==> src/rtl/uart_tx.sv <==
// uart_tx: byte-serial UART transmitter clocked at the baud rate, one-byte holding register, cts/rts flow control.
// Define UART_TX_PARITY_EN to insert one even-parity bit between the data bits and the stop bit(s).
module uart_tx #(
  parameter int unsigned DATA_BITS = 8,
  parameter int unsigned STOP_BITS = 1
) (
  input  logic       clock_115200hz,
  input  logic       reset,
  input  logic [7:0] tx_data,
  input  logic       tx_valid,
  output logic       tx_ready,
  output logic       tx,
  output logic       rts,
  input  logic       cts,
  output logic       busy
);

  localparam int unsigned BYTE_W = 8;
  localparam int unsigned CNT_W  = 4;
  localparam logic [CNT_W-1:0]  LAST_DATA = CNT_W'(DATA_BITS - 1);
  localparam logic [CNT_W-1:0]  LAST_STOP = CNT_W'(STOP_BITS - 1);
  localparam logic [BYTE_W-1:0] DATA_MASK = BYTE_W'((1 << DATA_BITS) - 1);

  typedef enum logic [2:0] {
    IDLE   = 3'd0,
    START  = 3'd1,
    DATA   = 3'd2,
    STOP   = 3'd3
`ifdef UART_TX_PARITY_EN
    ,PARITY = 3'd4
`endif
  } state_t;

  state_t             state_q, state_d;
  logic [BYTE_W-1:0]  hold_q, hold_d;
  logic               hold_valid_q, hold_valid_d;
  logic [BYTE_W-1:0]  shift_q, shift_d;
  logic [CNT_W-1:0]   bit_cnt_q, bit_cnt_d;
  logic               tx_q, tx_d;
  logic               busy_q, busy_d;
  logic               rts_q, rts_d;
  logic               launch;
`ifdef UART_TX_PARITY_EN
  logic               parity_q, parity_d;
`endif

  // State and datapath registers; reset abandons any partial frame and returns the line to mark.
  always_ff @(posedge clock_115200hz or negedge reset) begin
    if (!reset) begin
      state_q      <= IDLE;
      hold_q       <= '0;
      hold_valid_q <= 1'b0;
      shift_q      <= '0;
      bit_cnt_q    <= '0;
      tx_q         <= 1'b1;
      busy_q       <= 1'b0;
      rts_q        <= 1'b0;
`ifdef UART_TX_PARITY_EN
      parity_q     <= 1'b0;
`endif
    end else begin
      state_q      <= state_d;
      hold_q       <= hold_d;
      hold_valid_q <= hold_valid_d;
      shift_q      <= shift_d;
      bit_cnt_q    <= bit_cnt_d;
      tx_q         <= tx_d;
      busy_q       <= busy_d;
      rts_q        <= rts_d;
`ifdef UART_TX_PARITY_EN
      parity_q     <= parity_d;
`endif
    end
  end

  // Next-state, next line value and holding-register handshake.
  always_comb begin
    state_d      = state_q;
    hold_d       = hold_q;
    hold_valid_d = hold_valid_q;
    shift_d      = shift_q;
    bit_cnt_d    = bit_cnt_q;
    tx_d         = tx_q;
    launch       = 1'b0;
`ifdef UART_TX_PARITY_EN
    parity_d     = parity_q;
`endif

    case (state_q)
      IDLE: begin
        tx_d = 1'b1;
        if (hold_valid_q && cts) launch = 1'b1;
      end
      START: begin
        tx_d      = shift_q[0];
        shift_d   = shift_q >> 1;
        bit_cnt_d = '0;
        state_d   = DATA;
      end
      DATA: begin
        if (bit_cnt_q == LAST_DATA) begin
`ifdef UART_TX_PARITY_EN
          tx_d      = parity_q;
          state_d   = PARITY;
`else
          tx_d      = 1'b1;
          bit_cnt_d = '0;
          state_d   = STOP;
`endif
        end else begin
          tx_d      = shift_q[0];
          shift_d   = shift_q >> 1;
          bit_cnt_d = bit_cnt_q + CNT_W'(1);
        end
      end
`ifdef UART_TX_PARITY_EN
      PARITY: begin
        tx_d      = 1'b1;
        bit_cnt_d = '0;
        state_d   = STOP;
      end
`endif
      STOP: begin
        tx_d = 1'b1;
        if (bit_cnt_q == LAST_STOP) begin
          // Back-to-back frames skip IDLE when the next byte is already held.
          if (hold_valid_q && cts) launch = 1'b1;
          else                     state_d = IDLE;
        end else begin
          bit_cnt_d = bit_cnt_q + CNT_W'(1);
        end
      end
      default: begin
        tx_d    = 1'b1;
        state_d = IDLE;
      end
    endcase

    if (launch) begin
      shift_d      = hold_q;
      hold_valid_d = 1'b0;
      tx_d         = 1'b0;
      state_d      = START;
`ifdef UART_TX_PARITY_EN
      parity_d     = ^hold_q;
`endif
    end

    // Accept only while empty, so it can never coincide with a launch.
    if (tx_valid && !hold_valid_q) begin
      hold_d       = tx_data & DATA_MASK;
      hold_valid_d = 1'b1;
    end
  end

  always_comb begin
    busy_d = (state_d != IDLE);
    rts_d  = hold_valid_d | busy_d;
  end

  assign tx       = tx_q;
  assign busy     = busy_q;
  assign rts      = rts_q;
  assign tx_ready = ~hold_valid_q;

endmodule

==> config.mk <==
export PLATFORM = ihp-sg13g2
export DESIGN_NAME = uart_tx
export DESIGN_NICKNAME = d
export VERILOG_FILES = /design/src/rtl/uart_tx.sv
export SDC_FILE = /design/constraint.sdc
export NUM_CORES = 1
export LEC_CHECK = 0
export BUFFER_PORTS_ARGS = -buffer_cell sg13g2_buf_2
export CORE_AREA = 18 18 97 115
export CTS_BUF_LIST = sg13g2_buf_8
export CTS_CLUSTER_SIZE = 8
export DETAILED_ROUTE_END_ITERATION = 12
export DIE_AREA = 0 0 115 133
export GPL_TIMING_DRIVEN = 0
export MAX_ROUTING_LAYER = Metal4
export SLEW_MARGIN = 20
export SYNTH_ARGS = -nofsm -noshare
export SYNTH_HDL_FRONTEND = slang
export SYNTH_SLANG_ARGS = --single-unit
==> constraint.sdc <==
create_clock -name clock_115200hz -period 1.1 [get_ports clock_115200hz]
set_input_delay 0.11 -clock clock_115200hz [delete_from_list [all_inputs] [get_ports clock_115200hz]]
set_output_delay 0.11 -clock clock_115200hz [all_outputs]
set_load 0.02 [all_outputs]
==> results.txt, run 1 <==
The run finished with clean final reports. By instance count, the cell type seen most on the critical path is sg13g2_nor2_1. The static leakage is 316 nW. The starting density of the core came out at 0.290.

The number of DRC violations after detailed routing came out at 0. The wire length of the first global-routing pass came out at 5840 um. The number of global-route vias before repair came out at about 940. The critical path startpoint category is a register. Cell internal power was estimated by the tool at 0.00274 W. Tracing the worst setup path back leads to its startpoint at bit_cnt_q[0]. sg13g2_dfrbpq_1 takes more of the synthesized area than any other cell. Dividing the detail-routed wire length by the instance count gives between 20 and 25 um.

The final weighted congestion in routability-driven placement came out at between 0.5 and 0.6. The layout overhead on the synthesized area came out at 20.8%. The final-report setup violation count is 0. The post-route minimum period came out at 1.07 ns. The startpoint identified for the worst hold timing path is tx_data[0]. Clock-pin slew was measured on the worst setup and hold paths at 0.03 ns. The core region is ~7400 um2. The global-route Metal2 utilization is 0.0891. The synthesis warning total came out at 1. The first-pass iteration count of the detailed router is 4. For this run, the total global-route usage over all layers was measured as 0.0484. The flip-flop and latch count after synthesis is 26. For the worst-skew pair, the clock arrives at the later sink with an insertion delay of 0.14 ns. The final net count is between 150 and 200.

The post-route antenna net violation count is 0. The maximum number of pins on one net before global-route repair is 9. Summed over all layers, the routed wires come to 3660 um.

The distinct cell type count after synthesis came out at 23. The share of layout cells above drive strength 1 came out at 0.232. The worst setup path is of the reg -> reg kind. The count of non-filler cells in the finished layout came out at 155. The signal on the critical path passes through nor4_2, buf_2, nor2_1, a22oi_1, buf_4, nor2_1, a21oi_1.

The average instance area after synthesis came out at 18.9 um2. Synthesis handed over a netlist of 114 instances. The number of placement rows came out at 25. Once detailed placement completed, the half-perimeter wirelength came to ~2600 um. The category of the worst setup path capture point is a register. The aggregate global routing overflow came out at 0. The CTS H-tree depth came out at 2. The highest achievable clock rate came out at roughly 930 MHz. The max-slew headroom at the worst pin is 0.907. The startpoint identified for the worst register-to-register timing path is bit_cnt_q[0]. The final hold violation count came out at 0. In this run the power density over the cells is 1410 nW/um2. The switching portion of total power came out at 0.252.

The worst-case IR drop observed on VDD is 16600 uV. The proportion of power drawn by the clock network came out at 0.155. Sorting the synthesized cells by area gives the leading types as sg13g2_dfrbpq_1 (59%), sg13g2_mux2_1 (7.6%), sg13g2_o21ai_1 (6.7%). The antenna diode count came out at 0. The sequential share of power is 0.568.

The switching power is around 0.0009 W. The share of the synthesized area in the top cell type is 0.591. The initial detailed-routing violation count is 62. The die is 133 um tall. The total power draw came out at 0.00367 W.

The class of the tightest hold or removal check is in -> reg. The number of nets in the synthesized netlist is 126. The max-slew violation count is 0. The post-synthesis instance area came out at 2150 um2. The CTS root buffer is sg13g2_buf_8.

Metal2 is the most crowded layer. The CTS buffer count is 5. The clock net sink count is 26.

The number of max-cap violations came out at 0. For the pin with the worst max-slew slack, the measured transition is 0.232 ns. Dividing the detail-routed via count by the number of cells gives 6.02. Setup repair after global routing could not meet its margin everywhere.

The clock arrives with between 0.002 and 0.003 ns of skew. Along the worst path, the maximum fanout reaches 8. The width of the chip came out at 115 um. The combinational power share is 0.277.

The final-layout setup total negative slack is 0 ns. The initial antenna violation count was 0. In the global route stage, Metal3 resource usage came out at 0.0546.

The die covers approximately 15000 um2. The Metal4 usage came out at 0. The vias after detailed routing is 933. The count of hold buffers inserted by post-cts repair came out at 0. The cell with the biggest individual delay on the critical path is sg13g2_dfrbpq_2.

The largest single stage delay on the critical path is 0.21 ns. The required time at the worst-slack endpoint came out at 1.11 ns. The number of cells in the design after placement came out at 136.

The number of tap instances came out at 0. The count of buffers inserted at the top-level ports is 15. The number of max-fanout violations in the final report came out at 0.

The largest buffer count on any clock path came out at 2. The number of primary I/O pins is 16. The sequential element share of the synthesized area is 0.591.

Of the available clock period, the critical path in the final layout requires 0.974. TritonCTS built the clock tree. The arrival time at the worst endpoint is 1.08 ns.
-- repair_timing --
action | CTS | global route
setup buffers | 1 | 11
gates cloned | 0 | 0
resized for setup | 5 | 9
pin swaps | 1 | 5
endpoints found under the setup margin | 6 | 8
-- cell usage in the layout, fill, tap and decap left out, drive strengths merged, types with 2 or more instances in the layout --
master / instances
or2: 9
nand2b: 4
and2: 2
nor2b: 2
nor2: 12
inv: 7
a21oi: 10
nand3: 2
dfrbpq: 26
nand2: 3
a22oi: 3
mux2: 9
o21ai: 16
nor3: 3
buf: 42
-- power by group through the flow --
stage | Clock (W) | Sequential, W | Combinational, W
after floorplan | 0 | 0.00204 | 0.000652
after global placement | 0 | 0.00207 | 0.000821
after detailed placement | 0 | 0.00209 | 0.000869
after CTS | 0.000575 | 0.00209 | 0.000887
after global routing | 0.000616 | 0.00212 | 0.00113
final | 0.000568 | 0.00208 | 0.00101
-- cells by family after synthesis --
logic type | after synthesis | share of synthesized area
compound gates | 30 | 0.131
simple gates | 41 | 0.175
flops | 26 | 0.591
buf+inv | 8 | 0.0270
mux | 9 | 0.0758
-- through the flow --
stage	setup slack, ns	area (um2)	hold slack [ns]	util
2_1_floorplan	0.166	2150	0.207	-
5_1_grt	-0.0391	2600	0.147	0.350
3_5_place_dp	-0.130	2340	0.291	0.315
6_report	0.0288	2600	0.155	0.350
3_3_place_gp	0.0612	2290	0.283	0.308
4_1_cts	0.0116	2490	0.150	0.334
-- path summary, 6_finish.rpt --
kind	endpoint	slack [ns]	depth (start not counted)
setup / recovery	shift_q[1]	0.03	7
hold / removal	hold_q[0]	0.16	2
setup reg to reg	shift_q[1]	0.03	7
hold reg to reg	shift_q[7]	0.30	2
max in group asynchronous	shift_q[6]	0.55	3
min in group asynchronous	shift_q[0]	0.41	3
-- final cells by class --
type / instances / area (um2)
Inverter: 5 / 27.2
Clock inverter: 2 / 10.9
Timing Repair Buffer: 34 / 296
Buffer: 3 / 36.3
Multi-Input combinational cell: 80 / 829
Sequential cell: 26 / 1280
Clock buffer: 5 / 118
Fill cell: 483 / 4840
-- layer usage --
layer	wire length (um)	up-vias
Metal5	0	-
Metal4	97	0
Metal3	1460	14
Metal2	2100	421
Metal1	-	498
-- cells in the mapped netlist --
master           count
sg13g2_nor2_1       10
sg13g2_buf_4         1
sg13g2_and4_1        1
sg13g2_a21o_1        1
sg13g2_nor2_2        2
sg13g2_or3_1         1
sg13g2_buf_1         1
sg13g2_o21ai_1      16
sg13g2_nand3b_1      1
sg13g2_nand2_1       3
sg13g2_inv_1         5
sg13g2_nor4_2        1
sg13g2_a21oi_1      10
sg13g2_or2_1         9
sg13g2_nand2b_1      4
sg13g2_buf_2         1
sg13g2_nor2b_1       2
sg13g2_and2_1        2
sg13g2_mux2_1        9
sg13g2_dfrbpq_1     26
sg13g2_nand3_1       2
sg13g2_nor3_1        3
sg13g2_a22oi_1       3
-- sequential cells by signal (all words and copies together), names as in the netlist --
register      cells
hold_q            8
hold_valid_q      1
busy              1
tx                1
shift_q           8
bit_cnt_q         4
rts               1
state_q           2
-- critical path, delay by kind of cell, from the launching register on --
family                 cells  cell delay, ns
AO/OA/AOI/OAI              2            0.16
buffers and inverters      2            0.28
AND/OR/NAND/NOR            3            0.30
flip-flops                 1            0.21
(Power assumes the default switching activity.)
==> inputs of run 2 (changes only) <==
Settings changed: GPL_ROUTABILITY_DRIVEN set to 0, REMOVE_ABC_BUFFERS set to 1.
==> run 2 against run 1 <==
Register-to-register slack better by 0.03 ns. Critical path type unchanged. Largest cell class unchanged. Non-clock buffer count up 2. Die area unchanged. Sequential cell count unchanged. Combinational power up 8%.
==> results.txt, run 2 (synthesis gave the netlist of run 1 again) <==
Cells along the critical path: buf_8, and4_1, a22oi_1, buf_4, or2_1, o21ai_1, a21oi_1 (was nor4_2, buf_2, nor2_1, a22oi_1, buf_4, nor2_1, a21oi_1). The required time at the worst-slack endpoint is 1.11 ns (about the same). The starting density of the core is 0.290 (unchanged). The count of non-filler cells in the finished layout came out at 157 (was 155). The Metal2 wire length is 2340 um (was 2100 um). The pin slew with the least headroom to its limit is 0.259 ns (was 0.232 ns). The routed wirelength normalized by instance count came out at 25.9 um (was 23.6 um). The layer with the highest usage after global routing is Metal2 (unchanged). The CTS buffer count is 5 (unchanged). The switching power is 0.000969 W (was 0.000924 W). The largest buffer count on any clock path is 2 (unchanged). The CTS H-tree depth is 2 (unchanged). The sequential share of power came out at 0.556 (was 0.568). The static leakage is 314 nW (was 316 nW).

The largest voltage drop on the vdd net is 9580 uV (was 16600 uV). The vias after detailed routing was 966 (was 933). The max-slew headroom at the worst pin came out at 0.897 (was 0.907). The share of layout cells above drive strength 1 came to 0.229 (was 0.232).

The switching portion of total power is 0.258 (was 0.252). The final hold violation count came out at 0 (unchanged). The number of placement rows is 25 (unchanged). The floorplan die height came out at 133 um (unchanged). The count of hold buffers inserted by post-cts repair is 0 (unchanged). The internal portion of total power came out at 0.00279 W (was 0.00274 W). The full die area is 15300 um2 (unchanged). The cell type group with the largest total delay on the critical path is simple AND/OR/NAND/NOR gates (unchanged).

The number of tap instances is 0 (unchanged). Commonest non-fill, non-tap cells in the layout: sg13g2_dfrbpq_1 (21), sg13g2_buf_2 (18), sg13g2_buf_1 (17), sg13g2_o21ai_1 (16) (was sg13g2_dfrbpq_1 (20), sg13g2_buf_2 (18), sg13g2_o21ai_1 (16), sg13g2_buf_1 (16)). The number of global-route vias before repair is 921 (was 938). Largest registers ranked by flip-flop count: hold_q x8, shift_q x8, bit_cnt_q x4 (unchanged). The mean number of vias per cell came out at 6.15 (was 6.02). The clock insertion delay at the later pin of the skew report came to 0.14 ns (about the same). The final clock skew came out at 0.00258 ns (was 0.00254 ns). The count of buffers inserted at the top-level ports came out at 15 (unchanged).

The CTS root buffer was sg13g2_buf_8 (unchanged). The routed wire length on Metal4 came to 148 um (was 97 um). The number of max-cap violations is 0 (unchanged). The initial antenna violation count was 0 (unchanged). The part of the cycle the worst path needs is 0.947 (was 0.974). The antenna diode count was 0 (unchanged). The final-report setup violation count was 0 (unchanged).

The final core utilization came out at 0.353 (was 0.350). The overall routed net length is 4070 um (was 3660 um). The Metal4 usage came to 0 (unchanged). The number of DRC violations after detailed routing came out at 0 (unchanged).

The aggregate global routing overflow came out at 0 (unchanged). The width of the chip came to 115 um (unchanged). The biggest fanout along the worst timing path is 8 (unchanged). The arrival time at the worst endpoint came to 1.06 ns (was 1.08 ns). The initial detailed-routing violation count came out at 94 (was 62). The clock net sink count is 26 (unchanged). The number of cells in the design after placement came out at 133 (was 136).

Outcome: complete, no violations (unchanged). The post-route antenna net violation count was 0 (unchanged). The Metal3 track demand over resource is 0.0555 (was 0.0546). The category of the worst setup path capture point is a register (unchanged). The final net count came out at 169 (was 167). The layout overhead on the synthesized area is 22.0% (was 20.8%). The highest achievable clock rate came to 960 MHz (was 933 MHz).

The clock transition time at the flip-flop clock pins of the worst setup and hold paths came out at 0.03 ns (about the same). The max-slew violation count is 0 (unchanged). The power density of the placed cells was 1430 nW/um2 (was 1410 nW/um2). The register-to-register path setup slack came out at 0.06 ns (was 0.03 ns). The number of primary I/O pins came out at 16 (unchanged). The post-route minimum period came out at 1.04 ns (was 1.07 ns).

The cell with the biggest individual delay on the critical path was sg13g2_dfrbpq_2 (unchanged). Unrepaired setup endpoints after global routing: yes (unchanged). The total routing resource utilization after global routing came out at 0.0510 (was 0.0484). The global-route Metal2 utilization is 0.0964 (was 0.0891). The wire length of the first global-routing pass came to 6110 um (was 5840 um). The class of the tightest hold or removal check is in -> reg (unchanged). The critical path startpoint category was a register (unchanged). The TritonCTS clock tree is built (unchanged). The detailed placer's ending HPWL is 2790 um (was 2630 um). The commonest non-fill, non-tap cell in the layout is sg13g2_dfrbpq_1 (unchanged). The placeable core region is 7440 um2 (unchanged).

The type of the worst setup path is reg -> reg (unchanged). The number of max-fanout violations in the final report is 0 (unchanged). The combinational power share came to 0.291 (was 0.277). The maximum number of pins on one net before global-route repair is 9 (unchanged). The maximum cell stage delay along the critical path is 0.22 ns (was 0.21 ns). The first-pass iteration count of the detailed router is 4 (unchanged). The wire length on Metal3 is 1580 um (was 1460 um).

The buffering stage count on the worst path with inverters included is 2 (unchanged). The proportion of power drawn by the clock network came out at 0.154 (was 0.155).
## run 2: power by group through the flow
stage	Sequential [W]	Combinational (W)	Clock (W)
finish	0.00209	0.00109	0.000577
CTS	0.00209	0.000945	0.000586
floorplan	0.00204	0.000627	0
global placement	0.00207	0.000800	0
global route	0.00212	0.00119	0.000628
detailed placement	0.00210	0.000852	0
## run 2: layout make-up
| class | count | area (um2) |
|---|---|---|
| inverter | 5 | 27.2 |
| clock inverter | 2 | 10.9 |
| sequential | 26 | 1280 |
| multi-input combinational | 80 | 826 |
| clock buffer | 5 | 118 |
| timing repair buffer | 39 | 363 |
| fill | 486 | 4810 |
## run 2: worst paths after layout
kind,to,from,cells past startpoint
min reg2reg,shift_q[6],shift_q[6],2
min,hold_q[5],tx_data[5],2
max,shift_q[1],state_q[0],7
min in group asynchronous,shift_q[1],reset,3
max reg2reg,shift_q[1],state_q[0],7
max in group asynchronous,hold_q[6],reset,3
## run 2: timing repair
item | CTS | global route
endpoints found under the setup margin | 9 | 13
endpoints found under the hold margin | 0 | 0
gates resized for setup | 3 | 9
gates cloned | 0 | 0
setup buffers | 4 | 13
pin swaps | 3 | 5
## run 2: worst register-to-register path: stages, from the launching register on
cell             delay, ns
sg13g2_dfrbpq_2       0.22
sg13g2_buf_8          0.09
sg13g2_and4_1         0.15
sg13g2_a22oi_1        0.08
sg13g2_buf_4          0.12
sg13g2_or2_1          0.11
sg13g2_o21ai_1        0.05
sg13g2_a21oi_1        0.09
## run 2: metrics by stage
stage | power, W | hold slack [ns] | setup TNS, ns | area [um2] | worst slack, ns
global route | 0.00394 | 0.150 | -0.0216 | 2630 | -0.0165
detailed placement | 0.00295 | 0.290 | -1.14 | 2310 | -0.178
CTS | 0.00362 | 0.149 | 0 | 2490 | 0.0129
floorplan | 0.00267 | 0.207 | 0 | 2120 | 0.105
global placement | 0.00287 | 0.282 | -0.814 | 2260 | -0.113
finish | 0.00376 | 0.156 | 0 | 2630 | 0.0582
## run 2: metal layers
metal,part of all wire,vias to the layer above
Metal3,0.39,27
Metal1,-,505
Metal4,0.036,0
Metal2,0.58,434
Metal5,0,-
==> inputs of run 3 (changes only) <==
Settings changed: CELL_PAD_IN_SITES_DETAIL_PLACEMENT set to 0, CELL_PAD_IN_SITES_GLOBAL_PLACEMENT set to 2, PLACE_DENSITY_LB_ADDON set to 0.1.
==> run 3 against run 2 <==
Worst hold slack got worse by 0.0013 ns. Fmax decreased by 0.51%. Total power fell by 1.0%. Sequential share of layout area increased by 0.17 points. Combinational power about the same. Sequential cell count stayed put. Cell area is 0.21% lower. Highest routed layer unchanged. Count of clock-buffer cells in the layout unchanged. Clock power down 0.7%. Global-route usage is essentially flat. Die area unchanged. Non-clock buffer count fell by 2.
==> results.txt, run 3 (synthesis gave the netlist of run 1 again) <==
Outcome: complete, no violations (unchanged). The largest voltage drop on the vdd net is 4760 uV (was 9580 uV). The part of the cycle the worst path needs came out at 0.952 (was 0.947). The number of cells in the design after placement is 133 (unchanged). The pin slew with the least headroom to its limit came out at 0.268 ns (was 0.259 ns).

The number of global-route vias before repair is 976 (was 921). The overall routed net length came to 3860 um (was 4070 um). The switching portion of total power is 0.254 (was 0.258).

The mean number of vias per cell is 6.01 (was 6.15). The number of primary I/O pins was 16 (unchanged). The number of tap instances is 0 (unchanged). The total routing resource utilization after global routing is 0.0511 (was 0.0510). The floorplan die height came out at 133 um (unchanged). The required time at the worst-slack endpoint came out at 1.12 ns (was 1.11 ns). The type of the worst setup path is reg -> reg (unchanged).

The internal portion of total power came to 0.00277 W (was 0.00279 W). The maximum number of pins on one net before global-route repair is 9 (unchanged). The switching power came out at 0.000943 W (was 0.000969 W). The final net count was 167 (was 169).

The class of the tightest hold or removal check is in -> reg (unchanged). The top layer reached by signal wires is Metal4 (unchanged). The combinational power share came out at 0.290 (was 0.291). The CTS buffer count is 5 (unchanged). The sequential share of power is 0.555 (was 0.556). The vias after detailed routing came out at 932 (was 966). The clock transition time at the flip-flop clock pins of the worst setup and hold paths came out at 0.03 ns (about the same). The number of max-fanout violations in the final report was 0 (unchanged). The full die area came out at 15300 um2 (unchanged).

The placeable core region came out at 7440 um2 (unchanged). The initial antenna violation count came out at 0 (unchanged). Commonest non-fill, non-tap cells in the layout: sg13g2_dfrbpq_1 (20), sg13g2_buf_2 (18), sg13g2_o21ai_1 (16), sg13g2_buf_1 (16) (was sg13g2_dfrbpq_1 (21), sg13g2_buf_2 (18), sg13g2_buf_1 (17), sg13g2_o21ai_1 (16)). The first-pass iteration count of the detailed router is 4 (unchanged).

The worst hold-check slack came out at 0.155 ns (was 0.156 ns). Unrepaired setup endpoints after global routing: yes (unchanged). The largest buffer count on any clock path is 2 (unchanged). The CTS H-tree depth is 2 (unchanged).

The max-slew headroom at the worst pin is 0.893 (was 0.897). The count of fill cells added during filler insertion came out at 502 (was 486). The static leakage came out at 310 nW (was 314 nW). The initial detailed-routing violation count is 90 (was 94). The share of layout cells above drive strength 1 is 0.271 (was 0.229).

The width of the chip is 115 um (unchanged). The category of the worst setup path capture point was a register (unchanged). The arrival time at the worst endpoint is 1.07 ns (was 1.06 ns).

The final-report setup violation count came to 0 (unchanged). The number of max-cap violations came out at 0 (unchanged). The count of buffers inserted at the top-level ports came out at 15 (unchanged). The routed wirelength normalized by instance count was 24.9 um (was 25.9 um). The CTS root buffer is sg13g2_buf_8 (unchanged).

The wire length on Metal3 is 1490 um (was 1580 um). Largest registers ranked by flip-flop count: hold_q x8, shift_q x8, bit_cnt_q x4 (unchanged). The post-route minimum period was 1.05 ns (was 1.04 ns). The wire length of the first global-routing pass is 6000 um (was 6110 um). The number of DRC violations after detailed routing came out at 0 (unchanged). The antenna diode count came out at 0 (unchanged). The clock net sink count came out at 26 (unchanged). The detailed placer's ending HPWL came out at 2710 um (was 2790 um). The aggregate global routing overflow is 0 (unchanged). The post-route antenna net violation count came out at 0 (unchanged). The final hold violation count came out at 0 (unchanged). The starting density of the core is 0.290 (unchanged). The max-slew violation count came out at 0 (unchanged).

The power density of the placed cells was 1420 nW/um2 (was 1430 nW/um2). The final-layout setup total negative slack is 0 ns (unchanged). The clock insertion delay at the later pin of the skew report came out at 0.14 ns (about the same). The routed wire length on Metal4 came out at 60 um (was 148 um). The area occupied by multi-input gates came to 849 um2 (was 826 um2). The TritonCTS clock tree is built (unchanged). The number of placement rows came out at 25 (unchanged). The critical path startpoint category was a register (unchanged). The register cell area after layout is 1280 um2 (about the same).

The proportion of power drawn by the clock network came out at 0.154 (about the same). The count of non-filler cells in the finished layout came to 155 (was 157). The worst slack at placement is -0.247 ns (was -0.178 ns).

The commonest non-fill, non-tap cell in the layout is sg13g2_dfrbpq_1 (unchanged). The worst-case setup margin in the final layout came to 0.0529 ns (was 0.0582 ns). The Metal2 wire length is 2310 um (was 2340 um). The layout overhead on the synthesized area came out at 21.7% (was 22.0%). The biggest fanout along the worst timing path came out at 8 (unchanged).

The final clock skew was 0.00144 ns (was 0.00258 ns). The highest achievable clock rate is 955 MHz (was 960 MHz).
-- run 3: changes by cell type in the layout (fill, tap and decap cells not counted) --
cell / delta
sg13g2_dfrbpq_2: +1
sg13g2_nand2_1: -1
sg13g2_nor2b_2: +1
sg13g2_nand2_2: +1
sg13g2_buf_8: -1
sg13g2_dfrbpq_1: -1
sg13g2_nor2_2: +3
sg13g2_a21oi_1: -1
sg13g2_nor2_1: -3
sg13g2_buf_1: -1
sg13g2_nor2b_1: -1
sg13g2_a21oi_2: +1
-- run 3: critical path, cell delays in order (launching register included) --
cell and delay (ns):
sg13g2_dfrbpq_2 0.20, sg13g2_nor4_2 0.20, sg13g2_buf_2 0.14, sg13g2_nor2_2 0.04, sg13g2_a22oi_1 0.13, sg13g2_buf_8 0.12, sg13g2_nand2b_1 0.07, sg13g2_o21ai_1 0.04
-- run 3: cell type report --
type / count / area share
clock buffers: 5 / 0.0450
clock inverters: 2 / 0.00415
inverters: 5 / 0.0104
multi-input cells: 80 / 0.324
flip-flops and latches: 26 / 0.490
repair buffers: 37 / 0.127
-- run 3: path summary, 6_finish.rpt --
check                        startpoint      endpoint  slack, ns  depth (start not counted)
max                        bit_cnt_q[2]    shift_q[7]       0.05                          7
min                          tx_data[5]     hold_q[5]       0.15                          2
max reg2reg                bit_cnt_q[2]    shift_q[7]       0.05                          7
min reg2reg                  shift_q[7]    shift_q[7]       0.30                          2
max in group asynchronous         reset  hold_valid_q       0.55                          3
min in group asynchronous         reset  bit_cnt_q[0]       0.44                          3
-- run 3: metrics by stage --
step           cell area [um2]   util  power (W)
2_1_floorplan             2120      -    0.00267
3_3_place_gp              2260  0.304    0.00291
3_5_place_dp              2310  0.310    0.00294
4_1_cts                   2490  0.335    0.00361
5_1_grt                   2620  0.352    0.00394
6_report                  2620  0.352    0.00372
-- run 3: repair_timing --
| action | CTS | global route |
|---|---|---|
| pin swaps | 3 | 6 |
| gates resized for setup | 5 | 12 |
| setup buffers | 4 | 11 |
| cloned | 0 | 0 |
| hold buffers | 0 | 0 |
| setup endpoints to repair | 9 | 8 |
-- run 3: power groups by stage --
stage	logic [W]	registers, W	clock network [W]
finish	0.00108	0.00206	0.000573
global route	0.00122	0.00210	0.000629
CTS	0.000938	0.00209	0.000587
detailed placement	0.000848	0.00209	0
global placement	0.000823	0.00209	0
floorplan	0.000627	0.00204	0
-- run 3: metal layers --
metal | track usage | vias to the layer above
Metal5 | - | -
Metal4 | 0 | 0
Metal3 | 0.0563 | 14
Metal2 | 0.0958 | 418
Metal1 | - | 500
